`src/rtl/arbiter8_pri_pkg.sv`:
```
// Shared types and constants for the eight-requester arbiter.
package arb_pkg;
  localparam int         NUM_REQ = 8;
  localparam logic [2:0] ID_NONE = 3'b111;

  typedef enum logic [1:0] {IDLE, GRANT, TURN} state_e;
endpackage

```
`src/rtl/arbiter8_pri_if.sv`:
```
// Request/grant bundle between requesters (master side) and the arbiter (slave side).
interface arbiter8_pri_if;
  import arb_pkg::*;

  logic [NUM_REQ-1:0] iReq_n;
  logic               iEn_n;
  logic [NUM_REQ-1:0] oGrant;
  logic [2:0]         oGrantId;
  logic               oBusy;
  logic               oTimeout;

  modport master (output iReq_n, iEn_n, input oGrant, oGrantId, oBusy, oTimeout);
  modport slave  (input iReq_n, iEn_n, output oGrant, oGrantId, oBusy, oTimeout);
endinterface

```
`src/rtl/arb_prio_pick.sv`:
```
// Combinational picker: first set bit of elig_i at or after start_i, wrapping 7->0.
module arb_prio_pick
  import arb_pkg::*;
(
  input  logic [NUM_REQ-1:0] elig_i,
  input  logic [2:0]         start_i,
  output logic [NUM_REQ-1:0] win_o,
  output logic [2:0]         id_o,
  output logic               found_o
);
  always_comb begin
    logic [2:0] idx;
    idx     = '0;
    win_o   = '0;
    id_o    = ID_NONE;
    found_o = 1'b0;
    for (int i = 0; i < NUM_REQ; i++) begin
      idx = start_i + 3'(i);
      if (!found_o && elig_i[idx]) begin
        found_o    = 1'b1;
        id_o       = idx;
        win_o[idx] = 1'b1;
      end
    end
  end
endmodule

```
`src/rtl/arbiter8_pri.sv`:
```
// Eight-requester arbiter with hold timeout and one turnaround cycle between owners.
// Define ARB_ROUND_ROBIN_EN for a rotating start pointer; default is fixed priority (bit 0 first).
module arbiter8_pri
  import arb_pkg::*;
#(
  parameter int MAX_HOLD = 16
) (
  input  logic           iClk,
  input  logic           iRst_n,
  arbiter8_pri_if.slave  bus
);
  localparam int CW = (MAX_HOLD > 0) ? $clog2(MAX_HOLD + 1) : 1;

  state_e             state_q, state_d;
  logic [NUM_REQ-1:0] grant_q, grant_d;
  logic [NUM_REQ-1:0] mask_q, mask_d;
  logic [2:0]         id_q, id_d;
  logic [CW-1:0]      cnt_q, cnt_d;
  logic               to_q, to_d;
  logic [2:0]         ptr;

  logic [NUM_REQ-1:0] elig, win;
  logic [2:0]         win_id;
  logic               found;
  logic               hold_done;

  assign elig      = ~bus.iReq_n & ~mask_q;
  assign hold_done = (MAX_HOLD != 0) && (cnt_q == CW'(MAX_HOLD - 1));

  arb_prio_pick u_pick (
    .elig_i  (elig),
    .start_i (ptr),
    .win_o   (win),
    .id_o    (win_id),
    .found_o (found)
  );

`ifdef ARB_ROUND_ROBIN_EN
  logic [2:0] ptr_q;
  assign ptr = ptr_q;

  // Next search starts just past whoever just gave up the bus.
  always_ff @(posedge iClk or negedge iRst_n) begin
    if (!iRst_n)                                  ptr_q <= '0;
    else if (state_q == GRANT && state_d == TURN) ptr_q <= id_q + 3'd1;
  end
`else
  assign ptr = '0;
`endif

  always_comb begin
    state_d = state_q;
    grant_d = grant_q;
    id_d    = id_q;
    cnt_d   = cnt_q;
    mask_d  = mask_q;
    to_d    = 1'b0;
    case (state_q)
      IDLE: begin
        // A timed-out owner sits out exactly one arbitration.
        mask_d = '0;
        if (!bus.iEn_n && found) begin
          grant_d = win;
          id_d    = win_id;
          cnt_d   = '0;
          state_d = GRANT;
        end
      end
      GRANT: begin
        if (cnt_q != {CW{1'b1}}) cnt_d = cnt_q + 1'b1;
        // Release/disable take precedence over a coincident timeout.
        if (bus.iReq_n[id_q] || bus.iEn_n || hold_done) begin
          state_d = TURN;
          grant_d = '0;
          id_d    = ID_NONE;
          if (!bus.iReq_n[id_q] && !bus.iEn_n) begin
            to_d   = 1'b1;
            mask_d = grant_q;
          end
        end
      end
      TURN:    state_d = IDLE;
      default: state_d = IDLE;
    endcase
  end

  always_ff @(posedge iClk or negedge iRst_n) begin
    if (!iRst_n) begin
      state_q <= IDLE;
      grant_q <= '0;
      mask_q  <= '0;
      id_q    <= ID_NONE;
      cnt_q   <= '0;
      to_q    <= 1'b0;
    end else begin
      state_q <= state_d;
      grant_q <= grant_d;
      mask_q  <= mask_d;
      id_q    <= id_d;
      cnt_q   <= cnt_d;
      to_q    <= to_d;
    end
  end

  assign bus.oGrant   = grant_q;
  assign bus.oGrantId = id_q;
  assign bus.oBusy    = |grant_q;
  assign bus.oTimeout = to_q;
endmodule
```
`src/flat_wrapper.sv`:
```
// flat-port wrapper written by rule: the top's interface ports become plain ports
module arbiter8_pri_flat import arb_pkg::*;
#(
  parameter int MAX_HOLD = 16
)
  (iClk, iRst_n, bus_iReq_n, bus_iEn_n, bus_oGrant, bus_oGrantId, bus_oBusy, bus_oTimeout);
  arbiter8_pri_if bus_i ();
  input  logic iClk;
  input  logic iRst_n;
  input wire logic [$bits(bus_i.iReq_n)-1:0] bus_iReq_n;
  input wire logic [$bits(bus_i.iEn_n)-1:0] bus_iEn_n;
  output wire logic [$bits(bus_i.oGrant)-1:0] bus_oGrant;
  output wire logic [$bits(bus_i.oGrantId)-1:0] bus_oGrantId;
  output wire logic [$bits(bus_i.oBusy)-1:0] bus_oBusy;
  output wire logic [$bits(bus_i.oTimeout)-1:0] bus_oTimeout;
  assign bus_i.iReq_n = bus_iReq_n;
  assign bus_i.iEn_n = bus_iEn_n;
  assign bus_oGrant = bus_i.oGrant;
  assign bus_oGrantId = bus_i.oGrantId;
  assign bus_oBusy = bus_i.oBusy;
  assign bus_oTimeout = bus_i.oTimeout;
  arbiter8_pri #(.MAX_HOLD(MAX_HOLD)) u_core (.iClk(iClk), .iRst_n(iRst_n), .bus(bus_i));
endmodule
```
`config.mk`:
```
export PLATFORM = ihp-sg13g2
export DESIGN_NAME = arbiter8_pri_flat
export DESIGN_NICKNAME = d
export VERILOG_FILES = /design/src/rtl/arbiter8_pri_pkg.sv /design/src/rtl/arbiter8_pri_if.sv /design/src/rtl/arb_prio_pick.sv /design/src/rtl/arbiter8_pri.sv /design/src/flat_wrapper.sv
export SDC_FILE = /design/constraint.sdc
export NUM_CORES = 1
export LEC_CHECK = 0
export ABC_AREA = 0
export BUFFER_PORTS_ARGS = -buffer_cell sg13g2_buf_1
export CAP_MARGIN = 20
export CORE_UTILIZATION = 35
export DETAILED_ROUTE_END_ITERATION = 10
export GPL_TIMING_DRIVEN = 1
export PLACE_DENSITY = 0.55
export SYNTH_ARGS = -nofsm -noshare
export SYNTH_HDL_FRONTEND = slang
export SYNTH_SLANG_ARGS = --single-unit
```
`constraint.sdc`:
```
create_clock -name iClk -period 1.27 [get_ports iClk]
set_input_delay 0.1905 -clock iClk [delete_from_list [all_inputs] [get_ports iClk]]
set_output_delay 0.1905 -clock iClk [all_outputs]
set_load 0.03 [all_outputs]
```
-- After elaboration in Yosys (flattened, before gate mapping)
Index checks and enable logic that the tools add are counted.
- add/subtract/negate cells: 1
- multiply operators: 0
- divide/modulo/power cells: 0
- $lt $le $gt $ge: 1
- eq/ne operators: 7
- shift operators: 0
- muxes and demuxes: 44
- bitwise operators: 3
- reduce and logical (&&, ||, !) cells: 27
- operator list (kind ; count):
    two-way mux 8 bit ; 5
    two-way mux 3 bit ; 11
    case mux 8 bit (2 select lines) ; 2
    inverter 8 bit ; 2
    two-way mux 5 bit ; 3
    two-way mux 1 bit ; 13
    case mux 5 bit (2 select lines) ; 1
    logical AND 1 bit ; 9
    logical NOT 1 bit ; 9
    AND reduction 3 bit ; 3
    bitwise AND 8 bit ; 1
    != test 2 x 1 -> 1 bit, second input constant ; 4
    OR reduction 8 bit ; 1
    two-way mux 7 bit ; 1
    two-way mux 2 bit ; 3
    two-way mux 6 bit ; 1
    case mux 3 bit (2 select lines) ; 1
    adder 5 x 1 -> 5 bit, second input constant ; 1
    equality test 5 x 4 -> 1 bit, second input constant ; 1
    != test 5 bit, second input constant ; 1
    < comparator 3 x 4 -> 1 bit, second input constant ; 1
    two-way mux 4 bit ; 1
    case mux 2 bit (2 select lines) ; 1
    binary-select mux 1 bit (select 3 bit) ; 1
    other kinds (5) ; 6
- bits in registers: 27
- bits in latches: 0
- memory bits (writable): 0
- bits in read-only memories: 0
- bits of input ports: 11
- memories kept: 0

-- Depth between registers and ports, before layout
Gate-level depths: netlist of run 1.
- depth after elaboration: 27
- depth in mapped cells: 6

-- Cells and area by module
Synthesis of run 1 repeated with hierarchy kept, for this count alone.
- cell total of the unflattened synthesis: 374
- area, all modules: 5190.6 µm²
- modules (own cells, without submodules) (module ; instances ; cells an instance ; area each (µm²) ; sequential area each (µm²)):
    arb_prio_pick ; 1 ; 226 ; 2717.7 ; 0.0
    arbiter8_pri ; 1 ; 148 ; 2472.9 ; 1322.7

-- Worst setup path before layout of run 1
Ideal clock, no wire load.
- path kind: flip-flop to flip-flop
- from: register u_core.id_q[0] (netlist: u_core.bus.oGrantId[0])
- to: register u_core.grant_q[7] (netlist: u_core.bus.oGrant[7])
- library setup time: 0.119 ns
- data arrival time: 1.048 ns
- required time: 1.151 ns
- setup slack: 0.103 ns
- cell stages (with the launch flop): 7
- period minus slack after synthesis: 1.167 ns
- cells stage by stage: dfrbpq_1 mux2_1 mux4_1 o21ai_1 buf_4 nand2_2 mux2_1
- longest elaborated chain between the ends: 6
- RTL lines (element ; RTL line ; RTL):
    from (decl) ; arbiter8_pri.sv:17 ; logic [2:0] id_q, id_d;
    from (signal assigned) ; arbiter8_pri.sv:99 ; id_q <= id_d;
    binary-select mux 1 bit (select 3 bit) ; arbiter8_pri.sv:72 ; if (bus.iReq_n[id_q] || bus.iEn_n || hold_done) begin
    two-way mux 1 bit (implied by the code) ; arbiter8_pri.sv:72 ;
    logical OR 1 bit (2 in series) ; arbiter8_pri.sv:72 ;
    != test 2 x 1 -> 1 bit (no line) ; n/a ;
    AND reduction 3 bit (no line) ; n/a ;
    to (signal assigned) ; arbiter8_pri.sv:97 ; grant_q <= grant_d;
    to (decl) ; arbiter8_pri.sv:15 ; logic [NUM_REQ-1:0] grant_q, grant_d;
No other way between the ends. The select of a mux whose other input is x is not followed.
A chain may end at the register's enable or synchronous reset.

-- Worst setup path in the final report of run 1
- from: register u_core.id_q[0] (netlist: u_core.bus.oGrantId[0])
- to: register u_core.id_q[0] (netlist: u_core.bus.oGrantId[0])
- longest elaborated chain between the ends: 6
- RTL lines (element ; RTL line):
    binary-select mux 1 bit (select 3 bit) ; arbiter8_pri.sv:72
    two-way mux 1 bit (implied by the code) ; arbiter8_pri.sv:72
    logical OR 1 bit (2 in series) ; arbiter8_pri.sv:72
    != test 2 x 1 -> 1 bit (no line) ; n/a
    AND reduction 3 bit (no line) ; n/a
No other way between the ends. The select of a mux whose other input is x is not followed.

==> results.json, run 1 <==
{
  "status": "finished clean",
  "portBuffers": 23,
  "synth_seq_cells": 27,
  "clk_path_buf_depth": 2,
  "synthToLayoutAreaGrowth_pct": 18.3,
  "r2r_setup_slack_ps": 8,
  "irDropWorstVdd_v": 0.00429,
  "grt_pass1_wl_mm": 8.42,
  "viasPerCell": 6.17,
  "wl_metal4_um": 183,
  "gr-total-overflow": 0,
  "drt_iter0_markers": 133,
  "multi_input_area_sq_um": 1170,
  "fin_worst_skew_ps": 3.03,
  "grt_setup_unrepaired": "true",
  "num_tap_cells": 0,
  "worstMarginPinSlew_ps": 283,
  "clock-sinks": 27,
  "synth_cells": 148,
  "ys.flop_type": "dfrbpq_1",
  "cap_viol_max_count": 0,
  "area.sequential_sq_um": 1330,
  "fin_cells": 203,
  "ff2ff_path_depth": 6,
  "grt_start_max_net_pins": 9,
  "antenna_found_initial": 0,
  "critPathArrivalTime_ps": 1350,
  "dp_cells": 193,
  "drive_gt1_share_pct": 8.37,
  "grt-busiest-layer": "Metal2",
  "wl_metal2_mm": 2.79,
  "grt_use_total_pct": 5.32,
  "clk_pin_slew_ps": 50,
  "rows": 22,
  "worst_ep_required_time_ps": 1350,
  "fill_cells": 451,
  "dp_hpwl_mm": 4.28,
  "drt_pass1_iterations": 4,
  "synth_area_sq_um": 2590,
  "dpl_worst_slack_ps": -27.7,
  "root_buffer": "buf_4",
  "worstHoldPathType": "input pin to flop",
  "synth.most_common_cell": "dfrbpq_1",
  "min_from": "bus_iReq_n[7]",
  "r2r-end": "u_core.bus.oGrantId[0]",
  "cts_buffers": 5,
  "ys_warn_count": 1,
  "grtUsagemetal3_pct": 8.02,
  "synth.area.top_cells": "dfrbpq_1 (51%), mux2_1 (7.0%), o21ai_1 (7.0%)",
  "wire_per_inst_um": 25.8,
  "ys_seq_area_share_pct": 51.1,
  "wl_mm": 5.24,
  "critical_path_class": "flop to flop",
  "worst-path-max-fanout": 8,
  "fmax_mhz": 792,
  "htree_levels": 2,
  "min_to": "u_core.bus.oGrant[7]",
  "synth_top_area_cell": "dfrbpq_1",
  "netlist_top_cells_count": "dfrbpq_1 (27), o21ai_1 (20), nand3_1 (13)",
  "cts_tree": "done",
  "ant_nets": 0,
  "hold_violations": 0,
  "final_nets": 215,
  "antenna_cells": 0,
  "io_pins": 24,
  "die_h_um": 121,
  "timing.rr.start": "u_core.bus.oGrantId[0]",
  "cp-end-kind": "flop",
  "wl_metal3_mm": 2.26,
  "holdPathStages": 3,
  "setup_viol": 0,
  "grtUsagemetal4_pct": 0,
  "yosysUniqueCellTypes": 25,
  "slew_headroom_pct": 88.7,
  "start_kind": "flop",
  "die_w_um": 121,
  "metal2_usage_pct": 14.0,
  "initial_utilization_pct": 36.5,
  "powerDensity_nw_per_um2": 862,
  "min_period_over_period_pct": 99.4,
  "finalWeightedCongestion": 0.503,
  "grt_pass1_vias": 1322,
  "syn-num-nets": 159,
  "p_leak_nw": 263,
  "fanout_violations": 0,
  "drc_errors": 0,
  "vias": 1253,
  "fin_ws_ps": 8.12,
  "netlist.area_leader.share_pct": 51.1,
  "clk_latency_ps": 200,
  "min_period_ps": 1260,
  "dieArea_sq_um": 14700,
  "coreArea_sq_um": 7110,
  "synth.avg_cell_area_sq_um": 17.5,
  "drv_slew": 0
}
-- how the worst max path moves through the flow --
stage / startpoint / end / cells past startpoint / slack (ps)
after detailed placement: u_core.bus.oGrantId[0] / u_core.bus.oGrant[7] / 6 / -30
after CTS: u_core.bus.oGrantId[0] / u_core.bus.oGrant[7] / 6 / 8
after global placement: bus_iReq_n[0] / u_core.bus.oGrantId[0] / 7 / -20
after global routing: u_core.bus.oGrantId[0] / u_core.bus.oGrant[7] / 6 / -70
final: u_core.bus.oGrantId[0] / u_core.bus.oGrantId[0] / 6 / 8
after floorplan: u_core.bus.oGrantId[0] / u_core.bus.oGrant[7] / 6 / 100
-- cells by family (layout without fill, tap and decap cells) --
group | count (synthesis) | in the layout | synth area share (%)
compound gates | 31 | 31 | 12.1
flops | 27 | 27 | 51.1
xor+xnor | 3 | 3 | 1.68
buf+inv | 14 | 69 | 3.92
mux | 11 | 11 | 8.47
simple gates | 62 | 62 | 22.8
-- cell usage in the layout, fill, tap and decap left out, drive strengths merged, types with 2 or more instances in the layout --
master and n:
and3 5, a21o 9, mux2 10, nor4 5
or2 6, or4 2, nand2 7, nand3 13
a21oi 2, xor2 2, nand4 3, nor2 12
nand2b 3, buf 58, and2 5, o21ai 20
dfrbpq 27, inv 11
-- what timing repair did --
| item | CTS | global route |
|---|---|---|
| pin swaps | 1 | 9 |
| resized for setup | 1 | 5 |
| setup endpoints to repair | 14 | 18 |
| endpoints found under the hold margin | 0 | 0 |
| hold buffers | 0 | 0 |
| setup buffers | 1 | 3 |
-- worst max-delay path, cell delays in order, from the launching register on --
cell      delay (ps)
dfrbpq_2         220
mux2_1           170
mux4_1           210
o21ai_1          150
buf_4            160
nand2_2           90
mux2_1           150
-- layer usage --
layer	part of all wire [%]	up-vias
Metal5	0	-
Metal4	3.5	0
Metal3	43	21
Metal2	53	577
Metal1	-	655
-- state kept, by name, summed over array words and instances (netlist names) --
register,cells
u_core.bus.oGrant,8
u_core.mask_q,8
u_core.cnt_q,5
u_core.bus.oGrantId,3
u_core.state_q,2
u_core.bus.oTimeout,1
-- report_power, final --
part | switching, mW | total, mW | internal, mW
combinational | 0.486 | 0.857 | 0.372
sequential | 0.0923 | 1.47 | 1.38
clock | 0.171 | 0.319 | 0.148
total | 0.749 | 2.64 | 1.90
-- layout make-up --
cell class              count  area share, %
clock buffers               5           2.37
flip-flops and latches     27           43.3
repair buffers             53           14.2
multi-input cells         107           38.2
clock inverters             1          0.178
inverters                  10           1.78
-- metrics by stage --
| stage | hold slack (ps) | util [%] | TNS [ps] | power [mW] | area [sq um] |
|---|---|---|---|---|---|
| detailed placement | 284 | 41.0 | -75.8 | 2.32 | 2910 |
| global route | 286 | 43.2 | -755 | 2.80 | 3070 |
| floorplan | 267 | - | 0 | 2.04 | 2590 |
| finish | 273 | 43.2 | 0 | 2.64 | 3070 |
| CTS | 268 | 42.2 | 0 | 2.65 | 3000 |
| global placement | 284 | 41.0 | -39.4 | 2.30 | 2910 |
Power figures use the tool's default switching activity.
==> run 2: changes to the inputs <==
Settings changed: CELL_PAD_IN_SITES_DETAIL_PLACEMENT set to 1, CELL_PAD_IN_SITES_GLOBAL_PLACEMENT set to 2, PLACE_DENSITY 0.55 to 0.76.
==> results.json, run 2 (synthesis gave the netlist of run 1 again) <==
{
  "path_buf_inv": 1,
  "die_w_um": 121,
  "finalWeightedCongestion": 0.496,
  "worstMarginPinSlew_ps": 294,
  "coreArea_sq_um": 7110,
  "power.total_mw": 2.72,
  "cp-end-kind": "flop",
  "crit_family": "multiplexers",
  "wl_metal2_mm": 3.27,
  "min_period_over_period_pct": 99.4,
  "wl_metal3_mm": 2.39,
  "viasPerCell": 6.30,
  "portBuffers": 23,
  "clock-sinks": 27,
  "worstHoldPathType": "input pin to flop",
  "grt_setup_unrepaired": "true",
  "metal2_usage_pct": 14.9,
  "p_leak_nw": 247,
  "antenna_found_initial": 0,
  "critPathArrivalTime_ps": 1340,
  "dpl_worst_slack_ps": -97.7,
  "powerDensity_nw_per_um2": 884,
  "fin_ws_ps": 8.02,
  "grtUsagemetal3_pct": 8.82,
  "dp_hpwl_mm": 4.63,
  "htree_levels": 2,
  "worst-path-max-fanout": 6,
  "crit_slowest_cell": "dfrbpq_2",
  "antenna_cells": 0,
  "hold_violations": 0,
  "grt_pass1_vias": 1361,
  "initial_utilization_pct": 36.5,
  "critical_path_class": "flop to flop",
  "num_tap_cells": 0,
  "drc_errors": 0,
  "die_h_um": 121,
  "hold_buffers": 0,
  "slew_headroom_pct": 88.3,
  "setup_viol": 0,
  "grtUsagemetal4_pct": 0,
  "worst_ep_required_time_ps": 1350,
  "final_nets": 214,
  "post-route-cell-area_sq_um": 3070,
  "clk_latency_ps": 200,
  "slowest_delay_ps": 230,
  "min_period_ps": 1260,
  "path_common_cell": "mux2_1",
  "start_kind": "flop",
  "fmax_mhz": 792,
  "clk_path_buf_depth": 2,
  "cap_viol_max_count": 0,
  "grt_start_max_net_pins": 9,
  "vias": 1272,
  "dieArea_sq_um": 14700,
  "ant_nets": 0,
  "dpl-instance-area_sq_um": 2930,
  "wl_metal4_um": 57,
  "fin_worst_skew_ps": 7.10,
  "grt-busiest-layer": "Metal2",
  "io_pins": 24,
  "clk_pin_slew_ps": 50,
  "root_buffer": "buf_4",
  "wire_per_inst_um": 28.3,
  "fanout_violations": 0,
  "final_util_pct": 43.2,
  "gr-total-overflow": 0,
  "synthToLayoutAreaGrowth_pct": 18.6,
  "status": "finished clean",
  "grt_pass1_wl_mm": 9.12,
  "rows": 22,
  "cts_tree": "done",
  "final_common_cell": "buf_1",
  "wl_mm": 5.72,
  "drt_pass1_iterations": 4,
  "path_cells": "mux2_1 > mux4_1 > o21ai_1 > buf_2 > nand2_2 > mux2_1",
  "irDropWorstVdd_v": 0.00874,
  "cts_buffers": 5,
  "grt_use_total_pct": 5.76,
  "fin_tns_setup_ps": 0,
  "drt_iter0_markers": 88,
  "drive_gt1_share_pct": 11.9,
  "final_cell_mix": "buf_1 (41), dfrbpq_1 (24), o21ai_1 (20)",
  "drv_slew": 0
}
==> run 2: worst reg2reg max path, stage delays in order (launching register included) <==
cell and delay (ps):
dfrbpq_2 230, mux2_1 170, mux4_1 210, o21ai_1 130, buf_2 150, nand2_2 90
mux2_1 150
==> run 2: stage by stage <==
stage          instances  hold WS (ps)
4_1_cts              201           256
2_1_floorplan        148           267
6_report             202           257
3_3_place_gp         193           284
5_1_grt              202           281
3_5_place_dp         193           293
==> run 2: final cells by class <==
type                       count  area, sq um
fill                         503         4030
multi-input combinational    107         1180
clock inverter                 1         5.44
inverter                      10         54.4
timing repair buffer          52          432
sequential                    27         1330
clock buffer                   5         72.6
==> run 2: what timing repair did <==
item / CTS / global route
pin swaps: 1 / 6
gates resized for setup: 1 / 10
hold endpoints to repair: 0 / 0
setup endpoints to repair: 19 / 24
setup buffers: 2 / 3
==> run 2: final timing paths <==
kind / start / end / slack, ps / cells after the start
max in group asynchronous: iRst_n / u_core.cnt_q[1] / 670 / 2
hold reg to reg: u_core.bus.oGrantId[2] / u_core.bus.oGrantId[2] / 310 / 2
hold / removal: bus_iReq_n[1] / u_core.bus.oGrant[1] / 260 / 4
setup / recovery: u_core.bus.oGrantId[0] / u_core.bus.oGrant[7] / 8 / 6
setup reg to reg: u_core.bus.oGrantId[0] / u_core.bus.oGrant[7] / 8 / 6
min in group asynchronous: iRst_n / u_core.mask_q[7] / 290 / 1
==> run 2: power breakdown <==
part | internal, mW | switching (mW)
Clock | 0.148 | 0.180
Sequential | 1.38 | 0.106
Combinational | 0.391 | 0.514
Total | 1.92 | 0.799
==> run 2: routing by layer <==
layer	up-vias	share of wire, %
Metal4	0	1.0
Metal1	658	-
Metal3	12	42
Metal2	602	57
Metal5	-	0
